### config.mk
export PLATFORM = ihp-sg13g2
export DESIGN_NAME = spi_minion_adapter_param
export DESIGN_NICKNAME = d
export VERILOG_FILES = /design/src/rtl/spi_minion_adapter_param.sv
export SDC_FILE = /design/constraint.sdc
export NUM_CORES = 1
export LEC_CHECK = 0
export BUFFER_PORTS_ARGS = -buffer_cell sg13g2_buf_2
export CAP_MARGIN = 20
export CORE_MARGIN = 24
export CORE_UTILIZATION = 50
export DETAILED_ROUTE_END_ITERATION = 8
export PLACE_DENSITY = 0.69
export SETUP_SLACK_MARGIN = 0.3
export SYNTH_ARGS = -nofsm -noshare
export SYNTH_HDL_FRONTEND = slang
export SYNTH_SLANG_ARGS = --single-unit
### constraint.sdc
create_clock -name clk -period 2.71 [get_ports clk]
set_input_delay 0.1355 -clock clk [delete_from_list [all_inputs] [get_ports clk]]
set_output_delay 0.1355 -clock clk [all_outputs]
set_load 0.01 [all_outputs]
### src/rtl/spi_minion_adapter_param.sv
// SPI minion with valid/ready recv/send queues and a loopthrough echo path.
// Optional parity outputs are enabled by defining SPI_ADAPTER_PARITY_EN.
`timescale 1ns/1ps
module spi_minion_adapter_param #(
    parameter int BITS  = 32,
    parameter int DEPTH = 5
) (
    input  logic            clk,
    input  logic            reset,
    input  logic            spi_cs,
    input  logic            spi_sclk,
    input  logic            spi_mosi,
    output logic            spi_miso,
    output logic            miso_oeb,
    input  logic            loopthrough_sel,
    output logic [BITS-1:0] recv_msg,
    output logic            recv_val,
    input  logic            recv_rdy,
    input  logic [BITS-1:0] send_msg,
    input  logic            send_val,
    output logic            send_rdy,
    output logic            frame_err,
    output logic            adapter_parity,
    output logic            minion_parity
);
    localparam int PW   = BITS + 2;
    localparam int PTRW = (DEPTH > 1) ? $clog2(DEPTH) : 1;
    localparam int QCW  = $clog2(DEPTH + 1);
    localparam int BCW  = $clog2(PW + 2);
    localparam logic [BCW-1:0]  FRAME_LEN = BCW'(PW);
    localparam logic [BCW-1:0]  CNT_SAT   = BCW'(PW + 1);
    localparam logic [PTRW-1:0] PTR_LAST  = PTRW'(DEPTH - 1);
    localparam logic [QCW-1:0]  Q_FULL    = QCW'(DEPTH);

    typedef enum logic [1:0] {ST_IDLE = 2'd0, ST_SHIFT = 2'd1, ST_COMMIT = 2'd2} state_t;

    function automatic logic [PTRW-1:0] ptr_next(input logic [PTRW-1:0] p);
        ptr_next = (p == PTR_LAST) ? {PTRW{1'b0}} : p + PTRW'(1);
    endfunction

    logic [1:0] cs_sync_r, sclk_sync_r, mosi_sync_r;
    logic       cs_prev_r, sclk_prev_r;
    logic       cs_fall_s, cs_rise_s, sclk_rise_s, sclk_fall_s;

    state_t          state_r, state_n;
    logic [BCW-1:0]  bit_cnt_r, bit_cnt_n;
    logic [PW-1:0]   shift_in_r, shift_in_n, shift_out_r, shift_out_n;
    logic            space_snap_r, space_snap_n, avail_snap_r, avail_snap_n;
    logic            commit_ok_s;

    logic [BITS-1:0] rq_mem_r [DEPTH];
    logic [BITS-1:0] sq_mem_r [DEPTH];
    logic [PTRW-1:0] rq_head_r, rq_tail_r, sq_head_r, sq_tail_r;
    logic [QCW-1:0]  rq_cnt_r, sq_cnt_r;
    logic            rq_empty_s, rq_full_s, sq_empty_s, sq_full_s;
    logic            rq_push_s, rq_pop_s, sq_push_s, sq_pop_s, loop_move_s;
    logic [BITS-1:0] sq_head_s, sq_din_s;

    // Two-flop synchronizers; reset low so a cs held low across reset is not seen as a new frame.
    always_ff @(posedge clk) begin
        if (reset) begin
            cs_sync_r   <= 2'b00;
            sclk_sync_r <= 2'b00;
            mosi_sync_r <= 2'b00;
            cs_prev_r   <= 1'b0;
            sclk_prev_r <= 1'b0;
        end else begin
            cs_sync_r   <= {cs_sync_r[0], spi_cs};
            sclk_sync_r <= {sclk_sync_r[0], spi_sclk};
            mosi_sync_r <= {mosi_sync_r[0], spi_mosi};
            cs_prev_r   <= cs_sync_r[1];
            sclk_prev_r <= sclk_sync_r[1];
        end
    end

    assign cs_fall_s   = cs_prev_r & ~cs_sync_r[1];
    assign cs_rise_s   = ~cs_prev_r & cs_sync_r[1];
    assign sclk_rise_s = ~sclk_prev_r & sclk_sync_r[1];
    assign sclk_fall_s = sclk_prev_r & ~sclk_sync_r[1];

    assign rq_empty_s = (rq_cnt_r == QCW'(0));
    assign rq_full_s  = (rq_cnt_r == Q_FULL);
    assign sq_empty_s = (sq_cnt_r == QCW'(0));
    assign sq_full_s  = (sq_cnt_r == Q_FULL);
    assign sq_head_s  = sq_empty_s ? {BITS{1'b0}} : sq_mem_r[sq_head_r];

    // Frame FSM next-state: snapshot flags at cs fall, shift on sclk edges, decide at COMMIT.
    always_comb begin
        state_n      = state_r;
        bit_cnt_n    = bit_cnt_r;
        shift_in_n   = shift_in_r;
        shift_out_n  = shift_out_r;
        space_snap_n = space_snap_r;
        avail_snap_n = avail_snap_r;
        case (state_r)
            ST_IDLE: begin
                if (cs_fall_s) begin
                    state_n      = ST_SHIFT;
                    bit_cnt_n    = {BCW{1'b0}};
                    shift_in_n   = {PW{1'b0}};
                    shift_out_n  = {~rq_full_s, ~sq_empty_s, sq_head_s};
                    space_snap_n = ~rq_full_s;
                    avail_snap_n = ~sq_empty_s;
                end else begin
                    state_n = ST_IDLE;
                end
            end
            ST_SHIFT: begin
                if (cs_rise_s) begin
                    state_n = ST_COMMIT;
                end else begin
                    state_n = ST_SHIFT;
                    if (sclk_rise_s) begin
                        shift_in_n = {shift_in_r[PW-2:0], mosi_sync_r[1]};
                        // Saturate so an over-long frame can never wrap back to a valid length.
                        bit_cnt_n  = (bit_cnt_r == CNT_SAT) ? bit_cnt_r : bit_cnt_r + BCW'(1);
                    end else begin
                        shift_in_n = shift_in_r;
                    end
                    if (sclk_fall_s) begin
                        shift_out_n = {shift_out_r[PW-2:0], 1'b0};
                    end else begin
                        shift_out_n = shift_out_r;
                    end
                end
            end
            ST_COMMIT: state_n = ST_IDLE;
            default:   state_n = ST_IDLE;
        endcase
    end

    // Frame FSM registers.
    always_ff @(posedge clk) begin
        if (reset) begin
            state_r      <= ST_IDLE;
            bit_cnt_r    <= {BCW{1'b0}};
            shift_in_r   <= {PW{1'b0}};
            shift_out_r  <= {PW{1'b0}};
            space_snap_r <= 1'b0;
            avail_snap_r <= 1'b0;
        end else begin
            state_r      <= state_n;
            bit_cnt_r    <= bit_cnt_n;
            shift_in_r   <= shift_in_n;
            shift_out_r  <= shift_out_n;
            space_snap_r <= space_snap_n;
            avail_snap_r <= avail_snap_n;
        end
    end

    assign commit_ok_s = (state_r == ST_COMMIT) && (bit_cnt_r == FRAME_LEN);
    assign frame_err   = (state_r == ST_COMMIT) && (bit_cnt_r != FRAME_LEN);
    assign spi_miso    = (state_r == ST_SHIFT) ? shift_out_r[PW-1] : 1'b0;
    assign miso_oeb    = (state_r != ST_SHIFT);

    assign recv_val    = ~reset & ~loopthrough_sel & ~rq_empty_s;
    assign send_rdy    = ~reset & ~loopthrough_sel & ~sq_full_s;
    assign recv_msg    = rq_mem_r[rq_head_r];
    assign loop_move_s = loopthrough_sel & ~rq_empty_s & ~sq_full_s;

    assign rq_push_s = commit_ok_s & shift_in_r[PW-1] & space_snap_r & (~rq_full_s | rq_pop_s);
    assign rq_pop_s  = loopthrough_sel ? loop_move_s : (recv_rdy & recv_val);
    assign sq_pop_s  = commit_ok_s & shift_in_r[PW-2] & avail_snap_r & ~sq_empty_s;
    assign sq_push_s = loopthrough_sel ? loop_move_s : (send_val & send_rdy);
    assign sq_din_s  = loopthrough_sel ? recv_msg : send_msg;

    // Queue storage needs no reset; occupancy is tracked by the counters.
    always_ff @(posedge clk) begin
        if (rq_push_s) begin
            rq_mem_r[rq_tail_r] <= shift_in_r[BITS-1:0];
        end
        if (sq_push_s) begin
            sq_mem_r[sq_tail_r] <= sq_din_s;
        end
    end

    // Queue pointers and occupancy counts.
    always_ff @(posedge clk) begin
        if (reset) begin
            rq_head_r <= {PTRW{1'b0}};
            rq_tail_r <= {PTRW{1'b0}};
            rq_cnt_r  <= {QCW{1'b0}};
            sq_head_r <= {PTRW{1'b0}};
            sq_tail_r <= {PTRW{1'b0}};
            sq_cnt_r  <= {QCW{1'b0}};
        end else begin
            rq_tail_r <= rq_push_s ? ptr_next(rq_tail_r) : rq_tail_r;
            rq_head_r <= rq_pop_s  ? ptr_next(rq_head_r) : rq_head_r;
            sq_tail_r <= sq_push_s ? ptr_next(sq_tail_r) : sq_tail_r;
            sq_head_r <= sq_pop_s  ? ptr_next(sq_head_r) : sq_head_r;
            case ({rq_push_s, rq_pop_s})
                2'b10:   rq_cnt_r <= rq_cnt_r + QCW'(1);
                2'b01:   rq_cnt_r <= rq_cnt_r - QCW'(1);
                default: rq_cnt_r <= rq_cnt_r;
            endcase
            case ({sq_push_s, sq_pop_s})
                2'b10:   sq_cnt_r <= sq_cnt_r + QCW'(1);
                2'b01:   sq_cnt_r <= sq_cnt_r - QCW'(1);
                default: sq_cnt_r <= sq_cnt_r;
            endcase
        end
    end

`ifdef SPI_ADAPTER_PARITY_EN
    function automatic logic parity_f(input logic [BITS-1:0] d);
        parity_f = ^d;
    endfunction

    logic minion_parity_r;

    // Parity of the payload handed out by the most recent committed pop.
    always_ff @(posedge clk) begin
        if (reset) begin
            minion_parity_r <= 1'b0;
        end else if (sq_pop_s) begin
            minion_parity_r <= parity_f(sq_mem_r[sq_head_r]);
        end else begin
            minion_parity_r <= minion_parity_r;
        end
    end

    assign adapter_parity = recv_val ? parity_f(recv_msg) : 1'b0;
    assign minion_parity  = minion_parity_r;
`else
    assign adapter_parity = 1'b0;
    assign minion_parity  = 1'b0;
`endif

endmodule
### ihp-sg13g2_excerpts/config.mk
# Some lines of ihp-sg13g2/config.mk
# The design's config.mk overrides what is set with ?=.
export DONT_USE_CELLS += \
sg13g2_lgcp_1 \
sg13g2_sighold \
sg13g2_slgcp_1 \
sg13g2_dfrbp_2
export IO_PLACER_V ?= Metal2
export IO_PLACER_H ?= Metal3
export CORE_MARGIN ?= 17.5
export PLACE_DENSITY ?= 0.65
export MIN_ROUTING_LAYER    ?= Metal2
export MAX_ROUTING_LAYER    ?= Metal5
### ihp-sg13g2_excerpts/tech.lef
# Some lines of ihp-sg13g2/lef/sg13g2_tech.lef
LAYER Metal2
  TYPE ROUTING ;
  DIRECTION VERTICAL ;
  PITCH 0.48 ;
  WIDTH 0.20 ;
END Metal2
LAYER Metal3
  TYPE ROUTING ;
  DIRECTION HORIZONTAL ;
  PITCH 0.42 ;
  WIDTH 0.20 ;
END Metal3
LAYER Metal4
  TYPE ROUTING ;
  DIRECTION VERTICAL ;
  PITCH 0.48 ;
  WIDTH 0.20 ;
END Metal4
LAYER Metal5
  TYPE ROUTING ;
  DIRECTION HORIZONTAL ;
  PITCH 0.42 ;
  WIDTH 0.20 ;
END Metal5
# Some lines of ihp-sg13g2/lef/sg13g2_stdcell.lef
SITE CoreSite
  CLASS CORE ;
  SIZE 0.48 BY 3.78 ;
END CoreSite
### ihp-sg13g2_excerpts/setRC.tcl
# Some lines of ihp-sg13g2/setRC.tcl
# Resistance in kohm and capacitance in pF, per um of wire. Final timing uses extracted values instead.
set_layer_rc -layer Metal2 -resistance 2.53519E-03 -capacitance 1.69121E-04
set_layer_rc -layer Metal3 -resistance 1.54329E-03 -capacitance 1.82832E-04
set_layer_rc -layer Metal4 -resistance 6.31424E-04 -capacitance 1.66454E-04
set_layer_rc -layer Metal5 -resistance 6.84051E-04 -capacitance 8.57431E-05
set_wire_rc -signal -resistance 2.07259E-03 -capacitance 1.73072E-04
set_wire_rc -clock -resistance 2.48603E-03 -capacitance 1.44812E-04
### ihp-sg13g2_excerpts/cells.lib
/* An excerpt, not the whole library; the values are those that the flow read. Cells: for some kinds
   of gate, the type with the most total area after synthesis of run 1. It also covers part of the
   worst setup path after layout of run 1. Delay tables are given for some arcs of that path, cut to
   the rows and columns near its slews and loads. Where several tables fit an arc's edges, the
   slowest sets its delay; tables that set no delay on this path are left out. Further tables are
   examples, with their first few index points only. Everything else is left out. */
/* ihp-sg13g2/lib/sg13g2_stdcell_typ_1p20V_25C.lib */
library (sg13g2_stdcell_typ_1p20V_25C) {
  delay_model : table_lookup;
  capacitive_load_unit (1,pf);
  leakage_power_unit : "1pW";
  time_unit : "1ns";
  voltage_unit : "1V";
  input_threshold_pct_fall : 50;
  input_threshold_pct_rise : 50;
  nom_temperature : 25;
  nom_voltage : 1.2;
  output_threshold_pct_fall : 50;
  output_threshold_pct_rise : 50;
  slew_lower_threshold_pct_fall : 20;
  slew_lower_threshold_pct_rise : 20;
  slew_upper_threshold_pct_fall : 80;
  slew_upper_threshold_pct_rise : 80;
  operating_conditions (sg13g2_stdcell_typ_1p20V_25C) {
    process : 1;
    temperature : 25;
    voltage : 1.2;
  }
  lu_table_template (TIMING_DELAY_7x7ds1) {
    variable_1 : input_net_transition;
    variable_2 : total_output_net_capacitance;
  }
  power_lut_template (passive_POWER_7x1ds1) {
    variable_1 : input_transition_time;
  }
  cell (sg13g2_buf_2) {
    area : 9.072;
    pin (X) {
      direction : "output";
      function : "A";
      max_capacitance : 0.6;
      timing () {
        related_pin : "A";
        timing_sense : positive_unate;
        timing_type : combinational;
        cell_rise (TIMING_DELAY_7x7ds1) {
          index_1 ("0.6408, 1.263, 2.5074");
          index_2 ("0.0468, 0.078, 0.1296");
          values ( \
            "0.287749, 0.330368, 0.401223", \
            "0.368462, 0.411913, 0.48229", \
            "0.48041, 0.528316, 0.600564" \
          );
        }
      }
    }
    pin (A) {
      direction : "input";
      capacitance : 0.00261926;
    }
  }
  cell (sg13g2_dfrbpq_1) {
    area : 48.9888;
    cell_leakage_power : 510.516;
    pin (Q) {
      direction : "output";
      function : "IQ";
      max_capacitance : 0.3;
      timing () {
        related_pin : "CLK";
        timing_sense : non_unate;
        timing_type : rising_edge;
        cell_rise (TIMING_DELAY_7x7ds1) {
          index_1 ("0.0186, 0.0966, 0.174");
          index_2 ("0.0234, 0.039");
          values ( \
            "0.221556, 0.264872", \
            "0.259702, 0.303134", \
            "0.28525, 0.328671" \
          );
        }
      }
    }
    pin (CLK) {
      direction : "input";
      capacitance : 0.00276968;
      internal_power () {
        rise_power (passive_POWER_7x1ds1) {
          index_1 ("0.0186, 0.0966");
          values ( \
            "0.0110468, 0.0106605" \
          );
        }
      }
    }
    pin (D) {
      direction : "input";
      capacitance : 0.00141962;
    }
    pin (RESET_B) {
      direction : "input";
      capacitance : 0.00508666;
    }
    ff (IQ,IQN) {
      clear : "RESET_B'";
      clocked_on : "CLK";
      next_state : "D";
    }
  }
  cell (sg13g2_mux2_1) {
    area : 18.144;
    cell_leakage_power : 246.339;
    pin (X) {
      direction : "output";
      function : "(!S*A0)+(S*A1)";
      max_capacitance : 0.3;
      timing () {
        related_pin : "S";
        timing_sense : negative_unate;
        timing_type : combinational;
        when : "(A0 * !A1)";
        cell_fall (TIMING_DELAY_7x7ds1) {
          index_1 ("0.0186, 0.0966, 0.174");
          index_2 ("0.001, 0.0234, 0.039");
          values ( \
            "0.138607, 0.204684, 0.240811", \
            "0.171992, 0.237997, 0.274246", \
            "0.193266, 0.259153, 0.295551" \
          );
        }
      }
    }
    pin (A0) {
      direction : "input";
      capacitance : 0.00278055;
    }
    pin (A1) {
      direction : "input";
      capacitance : 0.00288461;
    }
    pin (S) {
      direction : "input";
      capacitance : 0.00505031;
    }
  }
  cell (sg13g2_nand2_1) {
    area : 7.2576;
    cell_leakage_power : 81.2456;
    pin (Y) {
      direction : "output";
      function : "!(A*B)";
      max_capacitance : 0.3;
    }
    pin (A) {
      direction : "input";
      capacitance : 0.00288593;
    }
    pin (B) {
      direction : "input";
      capacitance : 0.00297812;
    }
  }
  cell (sg13g2_nand4_1) {
    area : 10.8864;
    pin (Y) {
      direction : "output";
      function : "!(A*B*C*D)";
      max_capacitance : 0.3;
      timing () {
        related_pin : "D";
        timing_sense : negative_unate;
        timing_type : combinational;
        cell_fall (TIMING_DELAY_7x7ds1) {
          index_1 ("0.0186, 0.0966");
          index_2 ("0.001, 0.0234");
          values ( \
            "0.0829563, 0.26089", \
            "0.108794, 0.289985" \
          );
        }
      }
    }
    pin (A) {
      direction : "input";
      capacitance : 0.00287103;
    }
    pin (B) {
      direction : "input";
      capacitance : 0.00301034;
    }
    pin (C) {
      direction : "input";
      capacitance : 0.00302907;
    }
    pin (D) {
      direction : "input";
      capacitance : 0.00299934;
    }
  }
  cell (sg13g2_nor2_2) {
    area : 10.8864;
    pin (Y) {
      direction : "output";
      function : "!(A+B)";
      max_capacitance : 0.3;
      timing () {
        related_pin : "A";
        timing_sense : negative_unate;
        timing_type : combinational;
        cell_rise (TIMING_DELAY_7x7ds1) {
          index_1 ("0.174, 0.3294, 0.6408");
          index_2 ("0.001, 0.0234");
          values ( \
            "0.0745904, 0.16073", \
            "0.0886413, 0.198483", \
            "0.103554, 0.253653" \
          );
        }
      }
    }
    pin (A) {
      direction : "input";
      capacitance : 0.00580332;
    }
    pin (B) {
      direction : "input";
      capacitance : 0.00560432;
    }
  }
  cell (sg13g2_o21ai_1) {
    area : 9.072;
    cell_leakage_power : 126.64;
    pin (Y) {
      direction : "output";
      function : "!((A1+A2)*B1)";
      max_capacitance : 0.3;
      timing () {
        related_pin : "B1";
        timing_sense : negative_unate;
        timing_type : combinational;
        when : "(!A1 * A2)";
        cell_fall (TIMING_DELAY_7x7ds1) {
          index_1 ("0.0186, 0.0966, 0.174");
          index_2 ("0.001, 0.0234, 0.039");
          values ( \
            "0.0305325, 0.125421, 0.189685", \
            "0.0513187, 0.164905, 0.230136", \
            "0.0623565, 0.198658, 0.268314" \
          );
        }
      }
    }
    pin (A1) {
      direction : "input";
      capacitance : 0.00337155;
    }
    pin (A2) {
      direction : "input";
      capacitance : 0.0033406;
    }
    pin (B1) {
      direction : "input";
      capacitance : 0.00320963;
    }
  }
}
# [Cells and area after synthesis of run 1, for the excerpt's cell types]
[synth_cells_by_type] cell_type="dfrbpq_1" count=430 area_um2=21065.2
[synth_cells_by_type] cell_type="mux2_1" count=196 area_um2=3556.2
[synth_cells_by_type] cell_type="nand2_1" count=306 area_um2=2220.8
[synth_cells_by_type] cell_type="o21ai_1" count=207 area_um2=1877.9
[synth_cells_by_type] cell_type="buf_2" count=49 area_um2=444.5
[synth_cells_by_type] cell_type="nand4_1" count=8 area_um2=87.1
[synth_cells_by_type] cell_type="nor2_2" count=2 area_um2=21.8
[synth_cells_by_type] cell_type="other types (28)" count=557 area_um2=7152.2
[synth_cells_by_type] cell_type="all cells" count=1755 area_um2=36425.7

# [Cell delays on the worst setup path of the routed design of run 1]
# Loads are pin plus wire capacitance. Wire resistance can move a delay away from a plain table lookup.
[layout_path_start] path_kind="reg-to-reg" launch_clk_at_ns=0.3500
[layout_path_arcs] cell_type="dfrbpq_1" pins="CLK -> Q" edges="rise -> rise" input_wire_delay_ns=0.0000 input_transition_ns=0.0267 fanout=6 load_pF=0.0235 cell_delay_ns=0.2256 out_arrival_ns=0.5756
[layout_path_arcs] cell_type="nor2b_2" pins="B_N -> Y" edges="rise -> rise" input_wire_delay_ns=0.0002 input_transition_ns=0.1013 fanout=3 load_pF=0.0127 cell_delay_ns=0.1528 out_arrival_ns=0.7287
[layout_path_arcs] cell_type="nand4_1" pins="D -> Y" edges="rise -> fall" input_wire_delay_ns=0.0001 input_transition_ns=0.0782 fanout=3 load_pF=0.0200 cell_delay_ns=0.2556 out_arrival_ns=0.9844
[layout_path_arcs] cell_type="nor2_2" pins="A -> Y" edges="fall -> rise" input_wire_delay_ns=0.0004 input_transition_ns=0.2474 fanout=3 load_pF=0.0123 cell_delay_ns=0.1302 out_arrival_ns=1.1150
[layout_path_arcs] cell_type="o21ai_1" pins="B1 -> Y" edges="rise -> fall" input_wire_delay_ns=0.0001 input_transition_ns=0.0909 fanout=4 load_pF=0.0206 cell_delay_ns=0.1476 out_arrival_ns=1.2627
[layout_path_arcs] cell_type="nor4_2" pins="D -> Y" edges="fall -> rise" input_wire_delay_ns=0.0004 input_transition_ns=0.1536 fanout=8 load_pF=0.0744 cell_delay_ns=0.5486 out_arrival_ns=1.8118
[layout_path_arcs] cell_type="buf_2" pins="A -> X" edges="rise -> rise" input_wire_delay_ns=0.0022 input_transition_ns=0.6580 fanout=8 load_pF=0.0645 cell_delay_ns=0.3133 out_arrival_ns=2.1272
[layout_path_arcs] cell_type="mux2_1" pins="S -> X" edges="rise -> fall" input_wire_delay_ns=0.0006 input_transition_ns=0.1433 fanout=1 load_pF=0.0051 cell_delay_ns=0.1969 out_arrival_ns=2.3248
[layout_path_end] arrival_time_ns=2.3249 t_required_ns=2.9384 setup_slack_ns=0.6135

==> summary.txt, run 1 <==
PWR
--------------------------------------------------------------------------------------------------------
Leakage power summed over all cells                                                              2060 nW
Total power divided by cell area                                                              341 nW/µm²
Worst voltage drop across the vdd grid                                                           20.8 mV
Internal Power                                                                                   12.3 mW
Net switching power                                                                              2.14 mW
Switching Fraction                                                                                 14.8%
Register share of total power                                                                      62.1%
Final Power                                                                                      14.4 mW
Combinational Power Share                                                                           3.2%
Share of total power in the clock network                                                          34.7%

DIE
--------------------------------------------------------------------------------------------------------
Area enclosed by the die boundary                                                            101,000 µm²
Number of top-level design ports                                                                      79
Initial core utilization                                                                           51.0%
# rows                                                                                                70
Placeable Area                                                                                71,400 µm²
Die height                                                                                        318 µm
Well tap count                                                                                         0
Die Wd                                                                                            318 µm

MIN PATH
--------------------------------------------------------------------------------------------------------
Hold_sp                                                                                      send_msg[8]
Worst hold path type                                                                        primary input to register

CLOCK NETWORK
--------------------------------------------------------------------------------------------------------
Cells resized by post-CTS repair                                                                       0
Number of H-tree levels                                                                                3
CTS Hold Bufs                                                                                          4
TritonCTS clock tree                                                                                done
Post-CTS clock slew at the launch and capture registers of the worst setup and hold paths        0.03 ns
Total setup buffers inserted after CTS                                                                 0
Clk sink count                                                                                       430
Number of buffers inserted during clock tree synthesis                                                63
Source-to-sink clock delay at the later pin of the worst-skew pair                               0.35 ns
Largest buffer count on any clock path                                                                 3
Clock root buffer master                                                                           buf_8

ROUTE
--------------------------------------------------------------------------------------------------------
Top routing layer in use                                                                          Metal4
Final WL                                                                                         62.6 mm
Average wire per cell in the routed design                                                       27.4 µm
Number of vias per cell                                                                             5.80
Via count of the routed design                                                                    13,300
WL Metal4                                                                                         895 µm
Antenna viol nets, final                                                                               0
Detailed-routing iteration count for the pre-antenna-repair pass                                       5
Post-route DRC violation count                                                                         0
Detailed-routed wire length on Metal3                                                            25.9 mm
WL Metal2                                                                                        35.7 mm
Drt first-iter violations                                                                            555

WORST SETUP PATH
--------------------------------------------------------------------------------------------------------
CP max stage delay                                                                               0.55 ns
Setup slack of the most critical reg-to-reg path                                                 0.61 ns
Worst path top cell family by delay                                                         simple AND/OR/NAND/NOR gates
Count of buffering cells on the critical path with inverters included                                  1
Critical path endpoint category                                                                 register
Startpoint of the worst setup timing path                                                   bit_cnt_r[1]
Slowest library cell on the worst path                                                            nor4_2
Terminus of the critical flop-to-flop path                                                  rq_mem_r[2][14]
Type of the worst setup path                                                                register to register
Startpoint of the worst-slack reg-to-reg timing path                                        bit_cnt_r[1]
Crit path depth                                                                                        7
CP startpoint kind                                                                              register
Worst-case reg-to-reg path depth                                                                       7
Capture point of the worst path                                                             rq_mem_r[2][14]
Cell-by-cell trace of the critical path                                                     nor2b_2, nand4_1, nor2_2, o21ai_1, nor4_2, buf_2, mux2_1
Largest fanout on the critical path                                                                    8
Critical path arrival                                                                            2.32 ns
Worst Path Required                                                                              2.94 ns

YOSYS
--------------------------------------------------------------------------------------------------------
Netlist area before placement                                                                 36,400 µm²
Main area contributors after synthesis                                                      dfrbpq_1, mux2_1, mux4_1
Count of different cell masters after synthesis                                                       35
Area share of the largest cell type after synthesis                                                57.8%
Most repeated cell in the gate-level netlist after synthesis                                    dfrbpq_1
Ys flop type                                                                                    dfrbpq_1
Sequential-to-total area share from yosys stat                                                     57.8%
Number of warnings printed during yosys synthesis                                                      1
Synthesized area divided by synthesized cell count                                              20.8 µm²
Leading area contributor after synthesis                                                        dfrbpq_1
Mapped Cells                                                                                       1,755
Post-synth top cells                                                                        dfrbpq_1, nand2_1, o21ai_1
Synthesized flop and latch total                                                                     430

PLACED DESIGN
--------------------------------------------------------------------------------------------------------
Global placement routability congestion                                                            0.479
Setup WS pre-CTS                                                                                0.594 ns
Post-DP HPWL                                                                                     48.4 mm
Count of port buffers added during placement                                                          76
Placed standard-cell area                                                                     39,500 µm²
Cells after DPL                                                                                    2,217

FINAL LAYOUT
--------------------------------------------------------------------------------------------------------
Antenna diode count                                                                                    0
Area added between synthesis and finish                                                            16.3%
Fin area                                                                                      42,300 µm²
Utilization of the core after routing                                                              59.3%
Filler Cell Count                                                                                  3,572
Final net count                                                                                    2,326
Fraction of final layout cells sized beyond drive strength 1                                       7.21%
Non-filler cells in the finished layout                                                            2,287

OUTCOME
--------------------------------------------------------------------------------------------------------
Status                                                                                      complete, no violations

STA
--------------------------------------------------------------------------------------------------------
Final count of pins violating max slew                                                                 0
Minimum clock period after layout                                                                2.10 ns
Period utilisation layout                                                                          77.4%
Number of max-fanout violations in the final report                                                    0
Total negative setup slack                                                                          0 ns
RSZ-0062 raised after global routing                                                               false
Final Hold Viols                                                                                       0
Transition time of the tightest slew-check pin                                                  0.658 ns
Final worst clock skew                                                                         0.0142 ns
Setup violators final                                                                                  0
Hold WS                                                                                         0.186 ns
Final worst-path setup slack                                                                    0.613 ns
Fmax achieved                                                                                  0.477 GHz
Slew headroom                                                                                      73.8%

GLOBAL ROUTING
--------------------------------------------------------------------------------------------------------
Vias in the first global route                                                                    13,900
Largest net degree at the start of global routing                                                      9
Antenna violations before repair                                                                       0
Aggregate global-route resource usage                                                              8.03%
Total overflow reported by the global router                                                           0
Global-route wire length before repair                                                           97.8 mm

FLOW RUN
--------------------------------------------------------------------------------------------------------
Maxcap violations                                                                                      0

-- state kept, by name, summed over array words and instances (netlist names), named ones only --
name / count
state_r: 2
rq_tail_r: 3
rq_cnt_r: 3
cs_sync_r: 2
sq_tail_r: 3
sclk_prev_r: 1
bit_cnt_r: 6
rq_head_r: 3
sq_mem_r: 160
mosi_sync_r: 2
cs_prev_r: 1
shift_out_r: 34
sclk_sync_r: 2
shift_in_r: 34
sq_cnt_r: 3
space_snap_r: 1
rq_mem_r: 160
avail_snap_r: 1
sq_head_r: 3
-- layout by cell type (no fill, tap or decap), drive strengths merged --
master	n
a21o	2
a21oi	58
a221oi	31
a22oi	4
and2	7
and3	2
and4	3
buf	315
dfrbpq	430
dlygate4sd3	4
inv	14
mux2	196
mux4	64
nand2	306
nand2b	7
nand3	10
nand3b	4
nand4	8
nor2	63
nor2b	24
nor3	43
nor4	5
o21ai	207
or2	34
or3	3
or4	4
tiehi	430
tielo	2
xnor2	3
xor2	4
-- worst min-delay path by stage --
stage	to	slack, ns	depth (start not counted)
floorplan	cs_sync_r[0]	0.23	1
global placement	cs_sync_r[1]	0.25	1
detailed placement	mosi_sync_r[1]	0.25	1
CTS	sq_mem_r[0][8]	0.14	4
global route	sq_mem_r[0][8]	0.15	4
finish	sq_mem_r[0][8]	0.19	4
-- tightest hold or removal path: cells and delay by family --
family          cells  cell delay [ns]
buf+inv             1             0.06
compound gates      2             0.21
simple gates        1             0.09
-- layer usage --
metal	track usage, %	vias to the layer above
Metal2	20.6	6012
Metal3	12.2	161
Metal5	0	-
Metal4	0.0956	0
Metal1	-	7085
-- power by group through the flow --
stage	logic, mW	clock network (mW)	registers (mW)
global placement	0.429	0	9.04
CTS	0.447	5.04	8.98
global route	0.520	5.26	8.99
detailed placement	0.441	0	9.05
floorplan	0.344	0	9.02
finish	0.457	5.01	8.98
-- logic make-up (layout without fill, tap and decap cells) --
group	Yosys count	count (layout)	share of synthesized area (%)
AOI/OAI and AO/OA	302	302	8.02
xor gates and xnor gates	7	7	0.279
buffers and inverters	231	333	5.76
DFF	430	430	57.8
muxes	260	260	16.5
other	2	432	0.0398
and+or+nand+nor	523	523	11.6
-- final cells by class --
class                           instances  area [µm²]  share of cell area, %
Multi-Input combinational cell       1092       13200                   31.3
Sequential cell                       430       21100                   49.7
Tie cell                              432        3140                   7.40
Inverter                               13        70.8                  0.167
Clock buffer                           65        2750                   6.50
Clock inverter                          1        7.26                 0.0171
Timing Repair Buffer                  254        2070                   4.89
(Power assumes the default switching activity.)
==> run 2: changes to the inputs <==
PLACE_DENSITY = 0.72   (was 0.69)
clock period = 1.8 ns   (was 2.71 ns; I/O delays follow)
==> run 2 against run 1 <==
Clock skew down 0.0018 ns. Via count up 4.0%. Sequential power up 50%. Sequential share of layout area decreased by 2.1 points. Clock power increased by 50%. Register-to-register slack got worse by 0.29 ns. First-iteration DRC count increased by 33%. Maximum frequency up 42%. Global-route usage is 0.068 points higher. Die area stayed put. Non-clock buffer count is 89 higher. Cell count is 3.9% higher. Critical path type unchanged.
==> summary.txt, run 2 (synthesis results as in run 1) <==
DIE
--------------------------------------------------------------------------------------------------------
Number of top-level design ports                                                                      79
Area enclosed by the die boundary                                                            101,000 µm²
# rows                                                                                                70
Placeable Area                                                                                71,400 µm²
Well tap count                                                                                         0
Initial core utilization                                                                           51.0%
Die Wd                                                                                            318 µm
Die height                                                                                        318 µm

STA
--------------------------------------------------------------------------------------------------------
Period utilisation layout                                                                          82.2%
Minimum clock period after layout                                                                1.48 ns
Final count of pins violating max slew                                                                 0
Total negative setup slack                                                                          0 ns
Final worst clock skew                                                                         0.0125 ns
Fmax achieved                                                                                  0.676 GHz
RSZ-0062 raised after global routing                                                                true
Transition time of the tightest slew-check pin                                                  0.380 ns
Setup violators final                                                                                  0
Slew headroom                                                                                      84.9%
Final Hold Viols                                                                                       0
Number of max-fanout violations in the final report                                                    0

ROUTE
--------------------------------------------------------------------------------------------------------
Antenna viol nets, final                                                                               0
Number of vias per cell                                                                             5.80
Average wire per cell in the routed design                                                       27.3 µm
Detailed-routing iteration count for the pre-antenna-repair pass                                       4
Post-route DRC violation count                                                                         0
Drt first-iter violations                                                                            736
Final WL                                                                                         64.8 mm
Via count of the routed design                                                                    13,800

FINAL LAYOUT
--------------------------------------------------------------------------------------------------------
Filler Cell Count                                                                                  3,397
Highest-count cells in the layout ignoring fill and taps                                    tiehi, dfrbpq_1, nand2_1
Fin area                                                                                      44,200 µm²
Combined flip-flop and latch cell area                                                        21,100 µm²
Final net count                                                                                    2,415
Area added between synthesis and finish                                                            21.4%
Antenna diode count                                                                                    0
Most common library cell in the layout ignoring fill and taps                                      tiehi
Multi-input gate area in the final layout                                                     13,300 µm²
Fraction of final layout cells sized beyond drive strength 1                                       12.2%
Largest registers                                                                           rq_mem_r: 160 flops, sq_mem_r: 160 flops

WORST SETUP PATH
--------------------------------------------------------------------------------------------------------
Worst-case reg-to-reg path depth                                                                      10
Worst path most repeated cell                                                                      buf_8
Largest fanout on the critical path                                                                    8
Setup slack of the most critical reg-to-reg path                                                 0.32 ns
Type of the worst setup path                                                                register to register
CP max stage delay                                                                               0.19 ns
Critical path arrival                                                                            1.70 ns
Worst path top cell family by delay                                                         simple AND/OR/NAND/NOR gates
Slowest library cell on the worst path                                                          dfrbpq_2
CP startpoint kind                                                                              register
Count of buffering cells on the critical path with inverters included                                  4
Startpoint of the worst-slack reg-to-reg timing path                                        bit_cnt_r[5]
Worst Path Required                                                                              2.02 ns
Critical path endpoint category                                                                 register
Startpoint of the worst setup timing path                                                   bit_cnt_r[5]
Terminus of the critical flop-to-flop path                                                  rq_mem_r[0][14]
Cell-by-cell trace of the critical path                                                     nor2b_2, nand4_1, nor2_2, o21ai_1, buf_4, buf_1, nor4_2, buf_8, buf_8, mux2_1

CLOCK NETWORK
--------------------------------------------------------------------------------------------------------
Number of buffers inserted during clock tree synthesis                                                63
Clock root buffer master                                                                           buf_8
Post-CTS clock slew at the launch and capture registers of the worst setup and hold paths        0.03 ns
Largest buffer count on any clock path                                                                 3
TritonCTS clock tree                                                                                done
Number of H-tree levels                                                                                3
Source-to-sink clock delay at the later pin of the worst-skew pair                               0.34 ns
Clk sink count                                                                                       430

PLACED DESIGN
--------------------------------------------------------------------------------------------------------
Placed standard-cell area                                                                     40,200 µm²
Post-DP HPWL                                                                                     48.8 mm
Global placement routability congestion                                                            0.464
Count of port buffers added during placement                                                          76

GLOBAL ROUTING
--------------------------------------------------------------------------------------------------------
Total overflow reported by the global router                                                           0
Antenna violations before repair                                                                       0
Aggregate global-route resource usage                                                              8.10%
Largest net degree at the start of global routing                                                      9
Vias in the first global route                                                                    14,200
Global-route wire length before repair                                                           99.3 mm

MIN PATH
--------------------------------------------------------------------------------------------------------
Worst hold path type                                                                        primary input to register
Hold endpoint                                                                               sclk_sync_r[1]
Hold_sp                                                                                            reset
Number of cells on the worst hold path                                                                 3

PWR
--------------------------------------------------------------------------------------------------------
Internal Power                                                                                   18.5 mW
Register share of total power                                                                      62.1%
Leakage power summed over all cells                                                              2000 nW
Total power divided by cell area                                                              492 nW/µm²
Net switching power                                                                              3.20 mW
Combinational Power Share                                                                           3.4%
Switching Fraction                                                                                 14.7%
Worst voltage drop across the vdd grid                                                           15.7 mV
Share of total power in the clock network                                                          34.5%

OUTCOME
--------------------------------------------------------------------------------------------------------
Status                                                                                      complete, no violations

FLOW RUN
--------------------------------------------------------------------------------------------------------
Maxcap violations                                                                                      0

run 2: timing repair:
action                                  in CTS  in global routing
setup buffers                               29                 15
resized for setup                           37                 91
hold endpoints to repair                     3                  0
hold buffers                                 5                  0
endpoints found under the setup margin     302                352
pin swaps                                   20                  8
run 2: per-stage QoR:
stage	total power, mW	util [%]	std cells	setup WS, ns	hold slack (ns)
global route	22.3	62.0	2376	0.204	0.0251
floorplan	14.1	-	2185	0.394	0.180
detailed placement	14.3	56.3	2261	0.124	0.248
CTS	21.8	60.9	2361	0.268	0.0165
finish	21.8	62.0	2376	0.320	0.0664
global placement	14.3	56.3	2261	0.142	0.247
run 2: power by group through the flow:
stage | logic, mW | registers, mW | clock network (mW)
floorplan | 0.518 | 13.6 | 0
CTS | 0.706 | 13.5 | 7.56
detailed placement | 0.683 | 13.6 | 0
global route | 0.830 | 13.5 | 7.92
global placement | 0.662 | 13.6 | 0
finish | 0.733 | 13.5 | 7.51
run 2: final cells by class:
type                            instances  share of cell area [%]
Inverter                               13                   0.160
Clock buffer                           65                    6.22
Tie cell                              432                    7.09
Timing Repair Buffer                  343                    8.79
Multi-Input combinational cell       1092                    30.1
Clock inverter                          1                  0.0164
Sequential cell                       430                    47.7
run 2: per-layer routing:
| metal | wire [µm] | track usage [%] |
|---|---|---|
| Metal4 | 1450 | 0.0416 |
| Metal5 | 0 | 0 |
| Metal3 | 26100 | 12.2 |
| Metal2 | 37300 | 21.0 |
run 2: how the worst max path moves through the flow:
stage / endpoint / cells after the start
after global routing: rq_mem_r[0][10] / 10
after global placement: sq_mem_r[4][7] / 8
after floorplan: rq_mem_r[0][10] / 10
final: rq_mem_r[0][14] / 10
after detailed placement: sq_mem_r[4][3] / 8
after CTS: recv_msg[7] / 5
run 2: worst min-delay path, cell delays in order:
cell and delay (ns):
buf_2 0.09, buf_1 0.13, nor2b_1 0.05
==> run 3: changes to the inputs <==
ABC_AREA = 1   (was unset)
PLACE_DENSITY = 0.69   (was 0.72)
clock period = 1.5 ns   (was 1.8 ns; I/O delays follow)
==> run 3 against run 2 <==
Critical path depth up 8. Sequential cell count unchanged. Global-route usage up 1.5 points. Cell count up 44%. Clock-buffer cell count unchanged. Core utilization up 9.0 points. Synthesized area up 7.7%. The flow now finishes with violations (setup timing). Critical path type unchanged. Worst setup slack worse by 0.49 ns.
==> summary.txt, run 3 <==
OUTCOME
--------------------------------------------------------------------------------------------------------
Status                                                                                      finished, violations left
Violations in the final reports                                                             setup timing

DIE
--------------------------------------------------------------------------------------------------------
Die Wd                                                                                            328 µm
Initial core utilization                                                                           50.8%
# rows                                                                                                73
Number of top-level design ports                                                                      79
Die height                                                                                        328 µm
Well tap count                                                                                         0
Area enclosed by the die boundary                                                            108,000 µm²
Placeable Area                                                                                77,200 µm²

ROUTE
--------------------------------------------------------------------------------------------------------
Final WL                                                                                         87.4 mm
Average wire per cell in the routed design                                                       25.6 µm
Post-route DRC violation count                                                                         0
Detailed-routing iteration count for the pre-antenna-repair pass                                       5
Antenna viol nets, final                                                                               0
Via count of the routed design                                                                    19,100
Drt first-iter violations                                                                          1,155
Number of vias per cell                                                                             5.61

MIN PATH
--------------------------------------------------------------------------------------------------------
Hold_sp                                                                                     send_msg[27]
Worst hold path type                                                                        primary input to register

PLACED DESIGN
--------------------------------------------------------------------------------------------------------
Setup WS pre-CTS                                                                               -0.174 ns
Global placement routability congestion                                                            0.480
Placed standard-cell area                                                                     43,700 µm²
Count of port buffers added during placement                                                          76
Post-DP HPWL                                                                                     58.3 mm

STA
--------------------------------------------------------------------------------------------------------
Minimum clock period after layout                                                                1.67 ns
Fmax achieved                                                                                  0.601 GHz
Final worst clock skew                                                                        0.00651 ns
RSZ-0062 raised after global routing                                                                true
Transition time of the tightest slew-check pin                                                  0.265 ns
Setup violators final                                                                                 18
Final count of pins violating max slew                                                                 0
Final worst-path setup slack                                                                   -0.165 ns
Slew headroom                                                                                      89.4%
Number of max-fanout violations in the final report                                                    0
Period utilisation layout                                                                           111%
Final Hold Viols                                                                                       0
Total negative setup slack                                                                     -0.732 ns

WORST SETUP PATH
--------------------------------------------------------------------------------------------------------
Worst Path Required                                                                              1.66 ns
Critical path endpoint category                                                                 register
Largest fanout on the critical path                                                                    2
Worst path top cell family by delay                                                         buffers and inverters
CP startpoint kind                                                                              register
Critical path arrival                                                                            1.82 ns
Count of buffering cells on the critical path with inverters included                                 13
Startpoint of the worst setup timing path                                                    rq_cnt_r[0]
CP max stage delay                                                                               0.18 ns
Type of the worst setup path                                                                register to register
Worst path most repeated cell                                                                      buf_1
Startpoint of the worst-slack reg-to-reg timing path                                         rq_cnt_r[0]
Slowest library cell on the worst path                                                          dfrbpq_2
Cell-by-cell trace of the critical path                                                     nor2_2, buf_1, buf_1, buf_1, buf_2, buf_2, buf_2, buf_2, buf_1, buf_1, buf_1, buf_1, buf_1, buf_2, nand3_1, nand3_1, nand2_1, nor2b_1

FINAL LAYOUT
--------------------------------------------------------------------------------------------------------
Utilization of the core after routing                                                              71.0%
Largest registers                                                                           rq_mem_r: 160 flops, sq_mem_r: 160 flops
Antenna diode count                                                                                    0
Most common library cell in the layout ignoring fill and taps                                      tiehi
Fin area                                                                                      54,800 µm²
Fraction of final layout cells sized beyond drive strength 1                                       29.2%
Area added between synthesis and finish                                                            39.7%
Final net count                                                                                    3,449
Highest-count cells in the layout ignoring fill and taps                                    tiehi, nand2_2, dfrbpq_1

GLOBAL ROUTING
--------------------------------------------------------------------------------------------------------
Global-route wire length before repair                                                            124 mm
Vias in the first global route                                                                    18,500
Largest net degree at the start of global routing                                                      9
Aggregate global-route resource usage                                                              9.59%
Antenna violations before repair                                                                       1
Total overflow reported by the global router                                                           0

CLOCK NETWORK
--------------------------------------------------------------------------------------------------------
Source-to-sink clock delay at the later pin of the worst-skew pair                               0.29 ns
Largest buffer count on any clock path                                                                 3
Post-CTS clock slew at the launch and capture registers of the worst setup and hold paths        0.02 ns
Number of H-tree levels                                                                                3
TritonCTS clock tree                                                                                done
Clk sink count                                                                                       430
Number of buffers inserted during clock tree synthesis                                                63
Clock root buffer master                                                                          buf_16

YOSYS
--------------------------------------------------------------------------------------------------------
Count of different cell masters after synthesis                                                       34
Post-synth top cells                                                                        nand2_1, dfrbpq_1, o21ai_1
Main area contributors after synthesis                                                      dfrbpq_1, nand2_1, o21ai_1
Sequential-to-total area share from yosys stat                                                     53.7%
Most repeated cell in the gate-level netlist after synthesis                                     nand2_1
Number of warnings printed during yosys synthesis                                                      1
Ys flop type                                                                                    dfrbpq_1
Leading area contributor after synthesis                                                        dfrbpq_1
Synthesized area divided by synthesized cell count                                              15.6 µm²
Mapped Cells                                                                                       2,511
Synthesized flop and latch total                                                                     430
Area share of the largest cell type after synthesis                                                53.7%
Netlist area before placement                                                                 39,200 µm²

FLOW RUN
--------------------------------------------------------------------------------------------------------
Maxcap violations                                                                                      0

PWR
--------------------------------------------------------------------------------------------------------
Worst voltage drop across the vdd grid                                                           19.2 mV
Total power divided by cell area                                                              717 nW/µm²
Final Power                                                                                      39.3 mW
Leakage power summed over all cells                                                              1930 nW

-- run 3: changes by cell type in the layout (fill, tap and decap cells not counted), moves of 39 or more --
cell,before,now
buf_1,145,184
buf_16,70,168
o21ai_1,207,371
a21oi_1,57,178
inv_1,13,152
buf_8,35,118
nand2_2,0,424
nor2_1,60,119
mux2_1,192,1
nand2b_1,6,69
nand2_1,306,381
mux4_1,64,0
-- run 3: final timing paths --
check | slack (ns) | endpoint | cells after the start
worst max register to register | -0.17 | rq_cnt_r[2] | 18
worst min-delay path | 0.11 | sq_mem_r[2][27] | 5
worst max-delay path | -0.17 | rq_cnt_r[2] | 18
worst min register to register | 0.26 | cs_sync_r[1] | 1
-- run 3: routing by layer --
| metal | share of wire, % | wire length [µm] | global-route usage (%) |
|---|---|---|---|
| Metal2 | 55 | 47900 | 24.5 |
| Metal3 | 40 | 34900 | 14.5 |
| Metal4 | 5.2 | 4570 | 0.340 |
| Metal5 | 0.015 | 13 | 0 |
-- run 3: power breakdown --
part | switching (mW) | total (mW) | internal, mW
clock | 3.41 | 9.71 | 6.30
sequential | 0.745 | 18.8 | 18.1
combinational | 5.50 | 10.8 | 5.30
total | 9.65 | 39.3 | 29.7
-- run 3: area by class of cell --
class	count	area, µm²
Tie cell	432	3140
Timing Repair Buffer	585	10600
Clock buffer	65	2950
Multi-Input combinational cell	1714	15800
Inverter	183	1200
Fill cell	3204	22400
Clock inverter	1	7.26
Sequential cell	430	21100
-- run 3: kinds of logic after synthesis --
| group | after synthesis | synth area share, % |
|---|---|---|
| buffers and inverters | 365 | 9.60 |
| DFF | 430 | 53.7 |
| xor gates and xnor gates | 4 | 0.148 |
| and+or+nand+nor | 1089 | 22.0 |
| AOI/OAI and AO/OA | 620 | 14.5 |
| other | 2 | 0.0370 |
| muxes | 1 | 0.0463 |
-- run 3: per-stage QoR --
stage	hold WS [ns]	instances
CTS	0.0645	3344
global route	0.0820	3410
finish	0.114	3410
detailed placement	0.232	3162
floorplan	0.165	2941
global placement	0.230	3162
-- run 3: worst min-delay path: stages --
cell and delay [ns]:
buf_2 0.06, nor2_1 0.07, a21oi_2 0.08, nand2_1 0.04, nand2_1 0.04
-- run 3: timing repair --
item                                    4_1_cts  5_1_grt
endpoints found under the hold margin         6        0
setup buffers                               112       66
endpoints found under the setup margin      441      446
hold buffers                                  4        0
resized for setup                           356      551
pin swaps                                    82      147
